## src/rtl/snake_draw_scheduler.sv

```systemverilog
// Draw scheduler: arbitrates clear/tail/head/apple requests into a pixel raster.
// Optional DRAW_SCHED_AUTO_CLEAR_EN: reset arms a full-screen clear.
module snake_draw_scheduler #(
    parameter int          BLOCK_SIZE   = 10,
    parameter int          SCREEN_W     = 240,
    parameter int          SCREEN_H     = 320,
    parameter logic [15:0] BG_COLOUR    = 16'h0000,
    parameter logic [15:0] SNAKE_COLOUR = 16'h07E0,
    parameter logic [15:0] APPLE_COLOUR = 16'hF800
) (
    input  logic        clock,
    input  logic        reset,
    input  logic        clearReq,
    input  logic        tailReq,
    input  logic [7:0]  tailX,
    input  logic [8:0]  tailY,
    input  logic        headReq,
    input  logic [7:0]  headX,
    input  logic [8:0]  headY,
    input  logic        appleReq,
    input  logic [7:0]  appleX,
    input  logic [8:0]  appleY,
    output logic [7:0]  pixelX,
    output logic [8:0]  pixelY,
    output logic [15:0] pixelData,
    output logic        pixelWrite,
    input  logic        pixelReady,
    output logic        busy,
    output logic        cmdDone,
    output logic [1:0]  cmdId
);

    localparam logic [9:0] BLK_M1 = 10'(BLOCK_SIZE - 1);
    localparam logic [9:0] W_M1   = 10'(SCREEN_W - 1);
    localparam logic [9:0] H_M1   = 10'(SCREEN_H - 1);
    localparam logic [9:0] W_LIM  = 10'(SCREEN_W);
    localparam logic [9:0] H_LIM  = 10'(SCREEN_H);

    typedef enum logic [1:0] {
        IDLE,
        FILL,
        DONE
    } state_t;

    state_t      state;
    logic [3:0]  pend;
    logic [3:0]  req;
    logic [3:0]  grant;
    logic [7:0]  tail_x;
    logic [7:0]  head_x;
    logic [7:0]  apple_x;
    logic [8:0]  tail_y;
    logic [8:0]  head_y;
    logic [8:0]  apple_y;

    logic [1:0]  sel_id;
    logic [7:0]  sel_x;
    logic [8:0]  sel_y;
    logic [15:0] sel_colour;
    logic [9:0]  x_end_sel;
    logic [9:0]  y_end_sel;
    logic        sel_empty;

    logic [7:0]  x_org;
    logic [9:0]  x_end;
    logic [9:0]  y_end;
    logic [1:0]  act_id;

    assign req  = {appleReq, headReq, tailReq, clearReq};
    assign busy = ~reset & ((state != IDLE) | (|pend));

    // Winner is only granted while idle, so a running fill is never pre-empted.
    always_comb begin
        grant      = 4'b0000;
        sel_id     = 2'd0;
        sel_x      = 8'd0;
        sel_y      = 9'd0;
        sel_colour = BG_COLOUR;
        if (state == IDLE) begin
            priority case (1'b1)
                pend[0]: begin
                    grant = 4'b0001;
                end
                pend[1]: begin
                    grant  = 4'b0010;
                    sel_id = 2'd1;
                    sel_x  = tail_x;
                    sel_y  = tail_y;
                end
                pend[2]: begin
                    grant      = 4'b0100;
                    sel_id     = 2'd2;
                    sel_x      = head_x;
                    sel_y      = head_y;
                    sel_colour = SNAKE_COLOUR;
                end
                pend[3]: begin
                    grant      = 4'b1000;
                    sel_id     = 2'd3;
                    sel_x      = apple_x;
                    sel_y      = apple_y;
                    sel_colour = APPLE_COLOUR;
                end
                default: ;
            endcase
        end
    end

    // End coordinates in 10 bits so origin + size never wraps before clipping.
    always_comb begin
        x_end_sel = {2'b00, sel_x} + BLK_M1;
        y_end_sel = {1'b0, sel_y} + BLK_M1;
        if (x_end_sel > W_M1) begin
            x_end_sel = W_M1;
        end
        if (y_end_sel > H_M1) begin
            y_end_sel = H_M1;
        end
        if (grant[0]) begin
            x_end_sel = W_M1;
            y_end_sel = H_M1;
        end
        sel_empty = ({2'b00, sel_x} >= W_LIM) ||
                    ({1'b0, sel_y} >= H_LIM);
    end

    always_ff @(posedge clock or posedge reset) begin
        if (reset) begin
`ifdef DRAW_SCHED_AUTO_CLEAR_EN
            pend <= 4'b0001;
`else
            pend <= 4'b0000;
`endif
            tail_x  <= 8'd0;
            tail_y  <= 9'd0;
            head_x  <= 8'd0;
            head_y  <= 9'd0;
            apple_x <= 8'd0;
            apple_y <= 9'd0;
        end else begin
            pend <= (pend & ~grant) | req;
            if (tailReq) begin
                tail_x <= tailX;
                tail_y <= tailY;
            end
            if (headReq) begin
                head_x <= headX;
                head_y <= headY;
            end
            if (appleReq) begin
                apple_x <= appleX;
                apple_y <= appleY;
            end
        end
    end

    always_ff @(posedge clock or posedge reset) begin
        if (reset) begin
            state      <= IDLE;
            pixelX     <= 8'd0;
            pixelY     <= 9'd0;
            pixelData  <= 16'd0;
            pixelWrite <= 1'b0;
            cmdDone    <= 1'b0;
            cmdId      <= 2'd0;
            x_org      <= 8'd0;
            x_end      <= 10'd0;
            y_end      <= 10'd0;
            act_id     <= 2'd0;
        end else begin
            cmdDone <= 1'b0;
            unique case (state)
                IDLE: begin
                    if (|grant) begin
                        x_org     <= sel_x;
                        x_end     <= x_end_sel;
                        y_end     <= y_end_sel;
                        act_id    <= sel_id;
                        pixelX    <= sel_x;
                        pixelY    <= sel_y;
                        pixelData <= sel_colour;
                        if (sel_empty) begin
                            state   <= DONE;
                            cmdDone <= 1'b1;
                            cmdId   <= sel_id;
                        end else begin
                            state      <= FILL;
                            pixelWrite <= 1'b1;
                        end
                    end
                end
                FILL: begin
                    if (pixelReady) begin
                        if ({2'b00, pixelX} == x_end) begin
                            if ({1'b0, pixelY} == y_end) begin
                                state      <= DONE;
                                pixelWrite <= 1'b0;
                                cmdDone    <= 1'b1;
                                cmdId      <= act_id;
                            end else begin
                                pixelX <= x_org;
                                pixelY <= pixelY + 9'd1;
                            end
                        end else begin
                            pixelX <= pixelX + 8'd1;
                        end
                    end
                end
                DONE: begin
                    state <= IDLE;
                end
                default: begin
                    state <= IDLE;
                end
            endcase
        end
    end

endmodule

```

## config.mk

```make
export PLATFORM = asap7
export DESIGN_NAME = snake_draw_scheduler
export DESIGN_NICKNAME = d
export VERILOG_FILES = /design/src/rtl/snake_draw_scheduler.sv
export SDC_FILE = /design/constraint.sdc
export NUM_CORES = 1
export LEC_CHECK = 0
export BUFFER_PORTS_ARGS = -buffer_cell BUFx2_ASAP7_75t_R
export CAP_MARGIN = 15
export CORE_ASPECT_RATIO = 1.25
export CORE_MARGIN = 1
export CORE_UTILIZATION = 40
export CORNER = WC
export CTS_CLUSTER_SIZE = 28
export DETAILED_ROUTE_END_ITERATION = 8
export PLACE_DENSITY = 0.73
export SYNTH_ARGS = -nofsm -noshare
export SYNTH_HDL_FRONTEND = slang
export SYNTH_SLANG_ARGS = --single-unit
export TNS_END_PERCENT = 30
```

## constraint.sdc

```tcl
# times in ps, capacitances in fF
create_clock -name clock -period 1360 [get_ports clock]
set_input_delay 340 -clock clock [delete_from_list [all_inputs] [get_ports clock]]
set_output_delay 340 -clock clock [all_outputs]
set_load 2 [all_outputs]
```

# Word level (Yosys, flattened, before mapping)
# Cells that the tools add are included.
dict set report totals {
  word_cells 116
  regBits 124
  inputBits 58
  output_inout_bits 38
}
dict set report op_classes {
  mux 61
  bitwise_logic 6
  magnitude_cmp 4
  n_addsub 4
  eq_ne 11
  reduce_logical 12
}
# cell count
set ops {}
lappend ops {{$mux 9} 10}
lappend ops {{$mux 8} 9}
lappend ops {{$mux 16} 4}
lappend ops {{$mux 10} 3}
lappend ops {{$mux 2} 14}
lappend ops {{$mux 4} 5}
lappend ops {{$pmux 9 s2} 1}
lappend ops {{$pmux 8 s2} 1}
lappend ops {{$ne 2x2->1 const B} 6}
lappend ops {{$reduce_and 6->1} 2}
lappend ops {{$add 9x4->10 const B} 1}
lappend ops {{$eq 8x10->1} 1}
lappend ops {{$eq 9x10->1} 1}
lappend ops {{$gt 10x9->1 const B} 1}
lappend ops {{$mux 1} 10}
lappend ops {{$add 8x4->9 const B} 1}
lappend ops {{$add 9x1->9 const B} 1}
lappend ops {{$ge 9x9->1 const B} 1}
lappend ops {{$gt 9x8->1 const B} 1}
lappend ops {{$add 8x1->8 const B} 1}
lappend ops {{$ge 8x8->1 const B} 1}
lappend ops {{$pmux 2 s2} 2}
lappend ops {{$reduce_and 4->1} 2}
lappend ops {{$reduce_or 4->1} 2}
lappend ops {{other kinds (15)} 17}

# Longest topological paths before layout
# Gate-level depths: netlist of the first run.
dict set report depth {
  ltp_word 10
  ltp_mapped 11
}

# Worst setup path after synthesis of the first run
# OpenSTA, ideal clock, no wires.
dict set report synth_path {
  path_type {in2out}
  startpoint {in reset}
  endpoint {out busy}
  n_path_buf 0
  stages 2
  required_time_ps 1020.0
  arrival_ps 991.6
  setup_slack_ps 28.4
  path_cell_list {INVx1 > OA21x2}
}
dict set report synth_via {
  elab_chain_cells 2
}
# element line
set synth_rtl {}
lappend synth_rtl {{from (decl)} 12} ;# input logic reset,
lappend synth_rtl {{$not 1->1} 70} ;# assign busy = ~reset & ((state != IDLE) | (|pend));
lappend synth_rtl {{$and 1x1->1} 70}
lappend synth_rtl {{to (decl)} 28} ;# output logic busy,
# No other way between the ends.

# Worst setup path in the final report of the first run
# Ends and elaborated chain as after synthesis.

==> key figures, run 1 <==
Route
  – Post-detailed-route count of antenna-violating nets: 0
  – WL final: about 1600 µm
  – Number of vias in the routed layout: around 5.6k
  – Number of remaining DRC errors: 0
  – WL per Instance: ~1.9 µm
  – Drt first-iter violations: 119
  – DR vias/cell: about 6.7
  – First-pass DRT Iterations: 4

Clock tree
  – CTS tree: built
  – Number of buffers inserted during clock tree synthesis: 9
  – Max H-tree Level: 3
  – Reg clk slew, reported paths: ~47 ps
  – Count of cells resized by post-cts repair: 0
  – Max clock buf depth: 2
  – Clock latency on the worst-skew pair: between 100 and 150 ps
  – Clock root buffer: BUFx4
  – Count of buffers added by post-CTS timing repair for setup: 0
  – Cts hold-fix bufs: 0
  – Sink Count: around 110

Setup path
  – Standard cell with the maximum stage delay on the critical path: INVx4
  – Ordered list of cells on the worst path: BUFx2, INVx4, OA21x2, BUFx2
  – Top delay family on crit path: buffers and inverters
  – CP Max Fanout: 38
  – Critical Path Most Common Cell: BUFx2
  – Launching element type of the critical path: primary input
  – Kind of end point of the critical path: output pin
  – Count of buffering cells on the critical path with inverters included: 3
  – Type of the setup path with the least slack: primary input to output pin
  – Crit path largest cell delay: about 55 ps
  – Data arrival time of the critical path: roughly 530 ps
  – Required time of the worst setup path: about 1000 ps

Placed design
  – Final Wtd Congestion: 0.520
  – Placed wire-length estimate: between 1000 and 1500 µm
  – Placed insts: around 830
  – Number of I/O port buffers: 90

Timing
  – Worst slew pin tran: between 200 and 250 ps
  – Max Freq: approximately 1200 MHz
  – Post-route setup TNS: 0 ps
  – Fin crit period: 865 ps
  – RSZ-0062 raised after global routing: false
  – Final Skew: 8.67 ps
  – Final period utilization: 63.6%
  – Final setup violation count: 0
  – Final-report max-slew violation count: 0
  – Worst-case headroom to the max-slew limit: approximately 24%
  – Hold Violations, Final: 0

Finish
  – Synthesis-to-layout area growth: 15.1%
  – Number of fill cells: between 1k and 1.5k
  – Number of inserted diodes: 0
  – Non-filler cells, final: 847
  – Fraction of final layout cells with drive strength greater than 1: 34.9%
  – Count of nets after finishing: 780

Synth
  – Top-count cell post-synth: DFFASRHQNx1
  – Top cells by count, synth: DFFASRHQNx1 (107), NAND2x1 (70), OA21x2 (64), INVx1 (45), AO21x1 (39)
  – Area fraction in compound gates after synthesis: between 20% and 30%
  – Ys flop type: DFFASRHQNx1
  – Top post-synthesis cells by area: DFFASRHQNx1 (48%), OA21x2 (7.7%), NAND2x1 (7.2%), AO21x1 (4.0%), XOR2x2 (3.6%)
  – Share of the yosys chip area belonging to registers: a little under half
  – Yosys top cell area share: 47.6%
  – Syn avg cell area: roughly 0.15 µm²
  – Async set-reset flop share out of synthesis: 100%
  – Total of warnings raised by yosys: 1
  – Count of different cell masters after synthesis: 37
  – Area fraction in and, or, nand and nor cells after synthesis: approximately 15%
  – Cell count after synthesis: 556
  – Dominant combinational cell family by area after synthesis: compound AO/OA/AOI/OAI gates
  – Total of flip-flops plus latches after synthesis: roughly 110
  – Xor and xnor fraction of the mapped netlist area: under 10%
  – Area share of fa/ha/maj cells after synthesis: 0%
  – Cell type contributing the most total cell area after synthesis: DFFASRHQNx1
  – Netlist area before placement: 85.3 µm²

Run status
  – Outcome: finished clean

Floorplan
  – Die Ht: around 18 µm
  – DIE WIDTH: 15.1 µm
  – Total Die Area: between 200 and 300 µm²
  – Area inside the core boundary: about 210 µm²
  – Number of rows in the core area: 60
  – Num ports: 96
  – Initial Util: between 40% and 50%

Run
  – Max-capacitance violation count: 0

Pwr
  – Ratio of total power to cell area: between 2000 and 3000 nW/µm²
  – Reported leakage power: roughly 900 nW
  – Maximum ir drop on the vdd rail: 0.000839 V

GRT
  – GR Overflow Total: 0
  – Maximum number of pins on one net before global-route repair: 72
  – Via count of the first global-routing pass: ~5k
  – Global-route wire length before repair: approximately 2600 µm
  – Total global routing track utilization: 7.18%

Min path
  – Hold crit path type: flip-flop to flip-flop
## state kept, by name, summed over array words and instances (netlist names), 2 cells and up
name	count
apple_y	9
cmdId	2
pixelX	8
tail_y	9
y_end	9
pixelY	9
pend	4
x_end	8
apple_x	8
head_y	9
pixelData	2
act_id	2
x_org	8
state	2
tail_x	8
head_x	8
## cell families after synthesis
kind of cell	count (synthesis)
AO/OA/AOI/OAI	184
AND/OR/NAND/NOR	142
flip-flops	107
buffers and inverters	92
XOR/XNOR	29
other	2
## report_power, final
group	internal [mW]	total, mW	switching (mW)
sequential	0.0902	0.110	0.0193
clock	0.0117	0.0370	0.0253
combinational	0.0690	0.137	0.0675
total	0.171	0.284	0.112
## placed cells by master (no fill, tap or decap), types with 8 or more instances in the layout
cell type and n:
TIEHIx1 107, INVx1 41, AOI22x1 15, OR4x1 8, DFFASRHQNx1 107, AOI21x1 17, XNOR2x2 9, BUFx2 91
OR2x2 9, OAI21x1 15, XOR2x2 19, OA21x2 64, BUFx4 9, OR3x1 26, OA222x2 14, AO21x1 39
AND3x1 9, OA211x2 9, AND2x2 9, NAND2x1 70
## final timing paths
| check | start | end | slack (ps) | depth (start not counted) |
|---|---|---|---|---|
| worst min register to register | x_org[5] | x_org[5] | 82 | 1 |
| worst max register to register | pend[0] | x_end[1] | 720 | 7 |
| worst min-delay path | x_org[5] | x_org[5] | 82 | 1 |
| min in group asynchronous | reset | tail_x[7] | 260 | 2 |
| worst max-delay path | reset | busy | 495 | 4 |
| max in group asynchronous | reset | y_end[0] | 891 | 3 |
## stage by stage
step	util [%]	setup WS, ps	area (µm²)	hold slack (ps)	total power, mW
2_1_floorplan	-	28.4	90.1	78.3	0.232
3_3_place_gp	45.7	499	96.4	82.8	0.248
3_5_place_dp	45.7	497	96.4	82.1	0.249
4_1_cts	46.6	497	98.2	81.9	0.285
5_1_grt	46.6	485	98.2	84.1	0.296
6_report	46.6	495	98.2	81.9	0.284
## metal layers
metal	global-route usage [%]	wire length [µm]	vias up
M1	-	-	2117
M7	0	0	-
M5	2.99	71	0
M6	0	0	0
M4	1.60	119	70
M2	16.9	626	3141
M3	14.0	798	316
## cell type report
| cell class | instances | area (µm²) | area share (%) |
|---|---|---|---|
| Sequential cell | 107 | 40.6 | 41.3 |
| Multi-Input combinational cell | 355 | 38.6 | 39.4 |
| Timing Repair Buffer | 92 | 6.75 | 6.88 |
| Tie cell | 112 | 4.90 | 4.99 |
| Tap cell | 120 | 3.50 | 3.57 |
| Inverter | 45 | 2.06 | 2.09 |
| Clock buffer | 9 | 0.919 | 0.936 |
| Clock inverter | 7 | 0.831 | 0.847 |
No activity file was read; power rests on OpenSTA's default activity.
==> run 2, diff against run 1 <==
--- a/config.mk
+++ b/config.mk
@@ -13,7 +13,7 @@
 export CORNER = WC
 export CTS_CLUSTER_SIZE = 28
 export DETAILED_ROUTE_END_ITERATION = 8
-export PLACE_DENSITY = 0.73
+export PLACE_DENSITY = 0.75
 export SYNTH_ARGS = -nofsm -noshare
 export SYNTH_HDL_FRONTEND = slang
 export SYNTH_SLANG_ARGS = --single-unit
==> constraint.sdc (replaced) <==
# times in ps, capacitances in fF
create_clock -name clock -period 700 [get_ports clock]
set_input_delay 175 -clock clock [delete_from_list [all_inputs] [get_ports clock]]
set_output_delay 175 -clock clock [all_outputs]
set_load 2 [all_outputs]
==> key figures, run 2 (same netlist as run 1, synthesis figures left out) <==
Setup path
  – Data arrival time of the critical path: 703 ps (was 525 ps)
  – R2r startpoint: pend[1] (was pend[0])
  – Kind of end point of the critical path: flip-flop (was output pin)
  – Crit path largest cell delay: 147 ps (was 55 ps)
  – Launching element type of the critical path: flip-flop (was primary input)
  – Ordered list of cells on the worst path: NAND2x2, OR3x1, OA222x2, OA31x2, AO21x1, AND3x1, AOI22x1 (was BUFx2, INVx4, OA21x2, BUFx2)
  – Standard cell with the maximum stage delay on the critical path: DFFASRHQNx1 (was INVx4)
  – Required time of the worst setup path: 788 ps (was 1020 ps)
  – Type of the setup path with the least slack: flip-flop to flip-flop (was primary input to output pin)
  – Launch point of the worst path: pend[1] (was reset)
  – CP Max Fanout: 15 (was 38)

Clock tree
  – Cts hold-fix bufs: 0 (unchanged)
  – Reg clk slew, reported paths: 44 ps (was 47 ps)
  – Max H-tree Level: 3 (unchanged)
  – Max clock buf depth: 2 (unchanged)
  – Count of buffers added by post-CTS timing repair for setup: 0 (unchanged)
  – Count of cells resized by post-cts repair: 0 (unchanged)
  – Clock root buffer: BUFx4 (unchanged)
  – Clock latency on the worst-skew pair: 98 ps (was 101 ps)
  – Sink Count: 107 (unchanged)
  – CTS tree: built (unchanged)
  – Number of buffers inserted during clock tree synthesis: 9 (unchanged)

Timing
  – Final-report max-slew violation count: 0 (unchanged)
  – Fin crit period: approximately 620 ps
  – Worst-case headroom to the max-slew limit: 27.3% (was 24.1%)
  – Minimum hold slack: 83.4 ps (was 81.9 ps)
  – Final period utilization: a little under 90%
  – Final setup violation count: 0 (unchanged)
  – Worst slew pin tran: 233 ps (was 243 ps)
  – Hold Violations, Final: 0 (unchanged)
  – Max Freq: 1630 MHz
  – Post-route setup slack: 84.9 ps (was 495 ps)
  – Final Skew: 7.20 ps (was 8.67 ps)
  – RSZ-0062 raised after global routing: false (unchanged)
  – Post-route setup TNS: 0 ps (unchanged)

Finish
  – Count of nets after finishing: 785 (was 780)
  – Multi-input logic area: 38.6 µm² (unchanged)
  – Top library cells by usage in the layout, fill and taps aside: DFFASRHQNx1 (107), TIEHIx1 (107), BUFx2 (97) (was DFFASRHQNx1 (107), TIEHIx1 (107), BUFx2 (91))
  – Number of fill cells: 1,075 (was 1,093)
  – Fraction of final layout cells with drive strength greater than 1: 35.4% (was 34.9%)
  – Storage cell area: 40.6 µm² (unchanged)
  – Non-filler cells, final: 852 (was 847)
  – Number of inserted diodes: 0 (unchanged)
  – Synthesis-to-layout area growth: 15.8% (was 15.1%)

Run status
  – Outcome: finished clean (unchanged)

Pwr
  – Final total power: 0.567 mW (was 0.284 mW)
  – Reported leakage power: 890 nW (was 876 nW)
  – Clock power frac: 14.6% (was 13.0%)
  – Combinational group share of total power: 48.0% (was 48.3%)
  – Ratio of total power to cell area: 5750 nW/µm² (was 2890 nW/µm²)
  – Switching share of total power: 38.0% (was 39.5%)
  – Maximum ir drop on the vdd rail: 0.00158 V (was 0.000839 V)
  – Cell-internal power: 0.351 mW (was 0.171 mW)
  – Sequential fraction of design power: 37.3% (was 38.7%)
  – Net switching component of the power: 0.215 mW (was 0.112 mW)

Route
  – DR WL M3: 839 µm (was 798 µm)
  – Number of remaining DRC errors: 0 (unchanged)
  – DR vias/cell: 6.70 (was 6.66)
  – WL final: 1650 µm (was 1620 µm)
  – M4 WL post-DR: 128 µm (was 119 µm)
  – Number of vias in the routed layout: 5,705 (was 5,644)
  – M2 Wirelength: 625 µm (was 626 µm)
  – First-pass DRT Iterations: 2 (was 4)
  – Post-detailed-route count of antenna-violating nets: 0 (unchanged)
  – Drt first-iter violations: 165 (was 119)
  – WL per Instance: 1.94 µm (was 1.91 µm)

Placed design
  – Placed wire-length estimate: 1300 µm (was 1220 µm)
  – Number of I/O port buffers: 90 (unchanged)
  – Final Wtd Congestion: 0.561 (was 0.520)
  – Placed insts: 836 (was 831)
  – Setup WS pre-CTS: 94.7 ps (was 497 ps)

GRT
  – GR Overflow Total: 0 (unchanged)
  – Total global routing track utilization: 7.37% (was 7.18%)
  – Maximum number of pins on one net before global-route repair: 39 (was 72)
  – Via count of the first global-routing pass: 5,195 (was 5,140)
  – Global-route wire length before repair: 2630 µm (was 2570 µm)

Min path
  – Hold crit path type: flip-flop to flip-flop (unchanged)
  – Hold wc startpoint: x_org[7] (was x_org[5])

Run
  – Max-capacitance violation count: 0 (unchanged)

Floorplan
  – Num ports: 96 (unchanged)
  – Number of rows in the core area: 60 (unchanged)
  – Area inside the core boundary: 211 µm² (unchanged)
  – Die Ht: 18.3 µm (unchanged)
  – Total Die Area: 276 µm² (unchanged)
  – DIE WIDTH: 15.1 µm (unchanged)
  – Initial Util: 40.4% (unchanged)
-- run 2: power by group through the flow --
stage | Sequential (mW) | Clock, mW | Combinational, mW
floorplan | 0.206 | 0 | 0.244
global placement | 0.216 | 0 | 0.271
detailed placement | 0.216 | 0 | 0.272
CTS | 0.212 | 0.0838 | 0.273
global route | 0.215 | 0.0879 | 0.286
finish | 0.212 | 0.0831 | 0.273
-- run 2: per-layer routing --
metal | track usage (%) | part of all wire (%)
M3 | 14.6 | 51
M2 | 17.3 | 38
M7 | 0 | 0
M4 | 1.80 | 7.7
M6 | 0 | 0
M5 | 2.54 | 3.7
-- run 2: worst paths after layout --
kind / slack, ps / cells after the start / to
min: 83 / 1 / x_org[7]
min reg2reg: 83 / 1 / x_org[7]
max: 85 / 7 / x_end[2]
min in group asynchronous: 98 / 2 / head_x[3]
max reg2reg: 85 / 7 / x_end[2]
max in group asynchronous: 429 / 3 / head_y[3]
-- run 2: worst max-delay path: cells and delay by family (launching register included) --
kind	cells	cell delay [ps]
DFF	1	147
and+or+nand+nor	3	226
AOI/OAI and AO/OA	4	230
-- run 2: cell type report --
cell class,instances,area share [%]
tie cells,112,4.96
multi-input cells,355,39.1
inverters,45,2.08
repair buffers,97,7.19
flip-flops and latches,107,41.1
well taps,120,3.54
clock buffers,16,1.99
-- run 2: per-stage QoR --
stage / instance area, µm² / utilization [%]
6_report: 98.7 / 46.8
5_1_grt: 98.7 / 46.8
4_1_cts: 98.7 / 46.8
3_5_place_dp: 96.8 / 45.9
3_3_place_gp: 96.8 / 45.9
2_1_floorplan: 90.1 / -
==> run 3, diff against run 2 <==
--- a/config.mk
+++ b/config.mk
@@ -14,6 +14,7 @@
 export CTS_CLUSTER_SIZE = 28
 export DETAILED_ROUTE_END_ITERATION = 8
 export PLACE_DENSITY = 0.75
+export RECOVER_POWER = 50
 export SYNTH_ARGS = -nofsm -noshare
 export SYNTH_HDL_FRONTEND = slang
 export SYNTH_SLANG_ARGS = --single-unit
==> key figures, run 3 (same netlist as run 1, synthesis figures left out) <==
Floorplan
  – Num ports: 96 (unchanged)
  – DIE WIDTH: 15.1 µm (unchanged)
  – Total Die Area: 276 µm² (unchanged)
  – Area inside the core boundary: 211 µm² (unchanged)
  – Number of rows in the core area: 60 (unchanged)
  – Die Ht: 18.3 µm (unchanged)
  – Initial Util: 40.4% (unchanged)

Setup path
  – Kind of end point of the critical path: flip-flop (unchanged)
  – Worst-case register-to-register setup slack: 84 ps (was 85 ps)
  – R2r endpoint: x_end[2] (unchanged)
  – Data arrival time of the critical path: 704 ps (was 703 ps)
  – Required time of the worst setup path: 789 ps (was 788 ps)
  – Crit path largest cell delay: 147 ps (about the same)
  – Top delay family on crit path: compound AO/OA/AOI/OAI gates (unchanged)
  – Worst Reg-to-Reg Cells: 7 (unchanged)
  – Type of the setup path with the least slack: flip-flop to flip-flop (unchanged)
  – R2r startpoint: pend[1] (unchanged)
  – Standard cell with the maximum stage delay on the critical path: DFFASRHQNx1 (unchanged)
  – Launching element type of the critical path: flip-flop (unchanged)
  – CP Max Fanout: 15 (unchanged)
  – Ordered list of cells on the worst path: NAND2x2, OR3x1, OA222x2, OA31x2, AO21x1, AND3x1, AOI22x1 (unchanged)
  – Count of buffering cells on the critical path with inverters included: 0 (unchanged)

Clock tree
  – Sink Count: 107 (unchanged)
  – Count of cells resized by post-cts repair: 0 (unchanged)
  – Number of buffers inserted during clock tree synthesis: 9 (unchanged)
  – Reg clk slew, reported paths: 43 ps (was 44 ps)
  – Cts hold-fix bufs: 0 (unchanged)
  – Max clock buf depth: 2 (unchanged)
  – Count of buffers added by post-CTS timing repair for setup: 0 (unchanged)
  – Max H-tree Level: 3 (unchanged)
  – Clock root buffer: BUFx4 (unchanged)
  – CTS tree: built (unchanged)
  – Clock latency on the worst-skew pair: 98 ps (about the same)

Run status
  – Violated checks: max-slew violations
  – Outcome: complete, but fails checks (was finished clean)

Timing
  – Final period utilization: 87.9% (about the same)
  – Post-route setup TNS: 0 ps (unchanged)
  – Hold Violations, Final: 0 (unchanged)
  – Worst-case headroom to the max-slew limit: -37.3% (was 27.3%)
  – Final Skew: 7.02 ps (was 7.20 ps)
  – Fin crit period: 616 ps (was 615 ps)
  – Final-report max-slew violation count: 70 (was 0)
  – Worst slew pin tran: 440 ps (was 233 ps)
  – Final setup violation count: 0 (unchanged)
  – Max Freq: 1620 MHz (was 1630 MHz)
  – RSZ-0062 raised after global routing: false (unchanged)

Route
  – Post-detailed-route count of antenna-violating nets: 0 (unchanged)
  – DR vias/cell: 6.73 (was 6.70)
  – Number of remaining DRC errors: 0 (unchanged)
  – WL final: 1660 µm (was 1650 µm)
  – Number of vias in the routed layout: 5,732 (was 5,705)
  – First-pass DRT Iterations: 2 (unchanged)
  – Drt first-iter violations: 143 (was 165)
  – WL per Instance: 1.95 µm (was 1.94 µm)

Pwr
  – Maximum ir drop on the vdd rail: 0.00158 V (about the same)
  – Reported leakage power: 888 nW (was 890 nW)
  – Ratio of total power to cell area: 5750 nW/µm² (about the same)

Placed design
  – Number of I/O port buffers: 90 (unchanged)
  – Placed wire-length estimate: 1300 µm (unchanged)
  – Final Wtd Congestion: 0.561 (unchanged)
  – Placed insts: 836 (unchanged)

Finish
  – Fraction of final layout cells with drive strength greater than 1: 35.1% (was 35.4%)
  – Non-filler cells, final: 852 (unchanged)
  – Synthesis-to-layout area growth: 15.7% (was 15.8%)
  – Top library cells by usage in the layout, fill and taps aside: DFFASRHQNx1 (107), TIEHIx1 (107), BUFx2 (99) (was DFFASRHQNx1 (107), TIEHIx1 (107), BUFx2 (97))
  – Count of nets after finishing: 785 (unchanged)
  – Number of inserted diodes: 0 (unchanged)
  – Number of fill cells: 1,077 (was 1,075)

Min path
  – Endpoint with the worst hold slack: x_org[7] (unchanged)
  – Hold wc startpoint: x_org[7] (unchanged)
  – Hold-critical path depth: 1 (unchanged)
  – Hold crit path type: flip-flop to flip-flop (unchanged)

Run
  – Max-capacitance violation count: 0 (unchanged)

GRT
  – Total global routing track utilization: 7.37% (unchanged)
  – Maximum number of pins on one net before global-route repair: 39 (unchanged)
  – Global-route wire length before repair: 2630 µm (unchanged)
  – Via count of the first global-routing pass: 5,195 (unchanged)
  – GR Overflow Total: 0 (unchanged)
run 3: cell count changes in the layout (fill, tap and decap cells not counted):
cell / previous run / this run
INVx2: 3 / 1
BUFx3: 2 / 0
INVx1: 41 / 43
BUFx2: 97 / 99
run 3: layer usage:
layer / GRT usage (%) / routed length [µm]
M2: 17.3 / 630
M3: 14.6 / 838
M4: 1.80 / 126
M5: 2.54 / 64
M6: 0 / 0
M7: 0 / 0
run 3: report_power, final:
group,internal [mW],switching [mW]
clock network,0.0399,0.0432
logic,0.136,0.136
registers,0.175,0.0362
run 3: how the worst max path moves through the flow:
stage	startpoint	endpoint	slack (ps)	cells after the start
after floorplan	reset	busy	99	2
after global placement	pend[1]	x_end[1]	107	7
after detailed placement	pend[1]	x_end[2]	95	7
after CTS	pend[1]	x_end[2]	89	7
after global routing	pend[1]	x_end[1]	61	7
final	pend[1]	x_end[2]	84	7
run 3: worst reg2reg max path, stage delays in order (launching register included):
cell and delay, ps:
DFFASRHQNx1 147, NAND2x2 59, OR3x1 104, OA222x2 102, OA31x2 64, AO21x1 40
AND3x1 65, AOI22x1 26
run 3: metrics by stage:
stage          setup WS (ps)  util, %  area (µm²)  power, mW  hold WS (ps)
3_5_place_dp            94.7     45.9        96.8      0.488          83.4
2_1_floorplan           99.4        -        90.1      0.450          78.3
5_1_grt                 60.5     46.8        98.7      0.589          86.3
3_3_place_gp             107     45.9        96.8      0.486          84.4
4_1_cts                 89.2     46.8        98.7      0.568          82.7
6_report                84.5     46.8        98.7      0.568          83.1
run 3: layout make-up:
class                      count  area, µm²  area share, %
sequential                   107       40.6           41.1
multi-input combinational    355       38.6           39.2
timing repair buffer          97       7.07           7.17
tie                          112       4.90           4.97
tap                          120       3.50           3.55
inverter                      45       2.03           2.05
clock buffer                  16       1.97           1.99
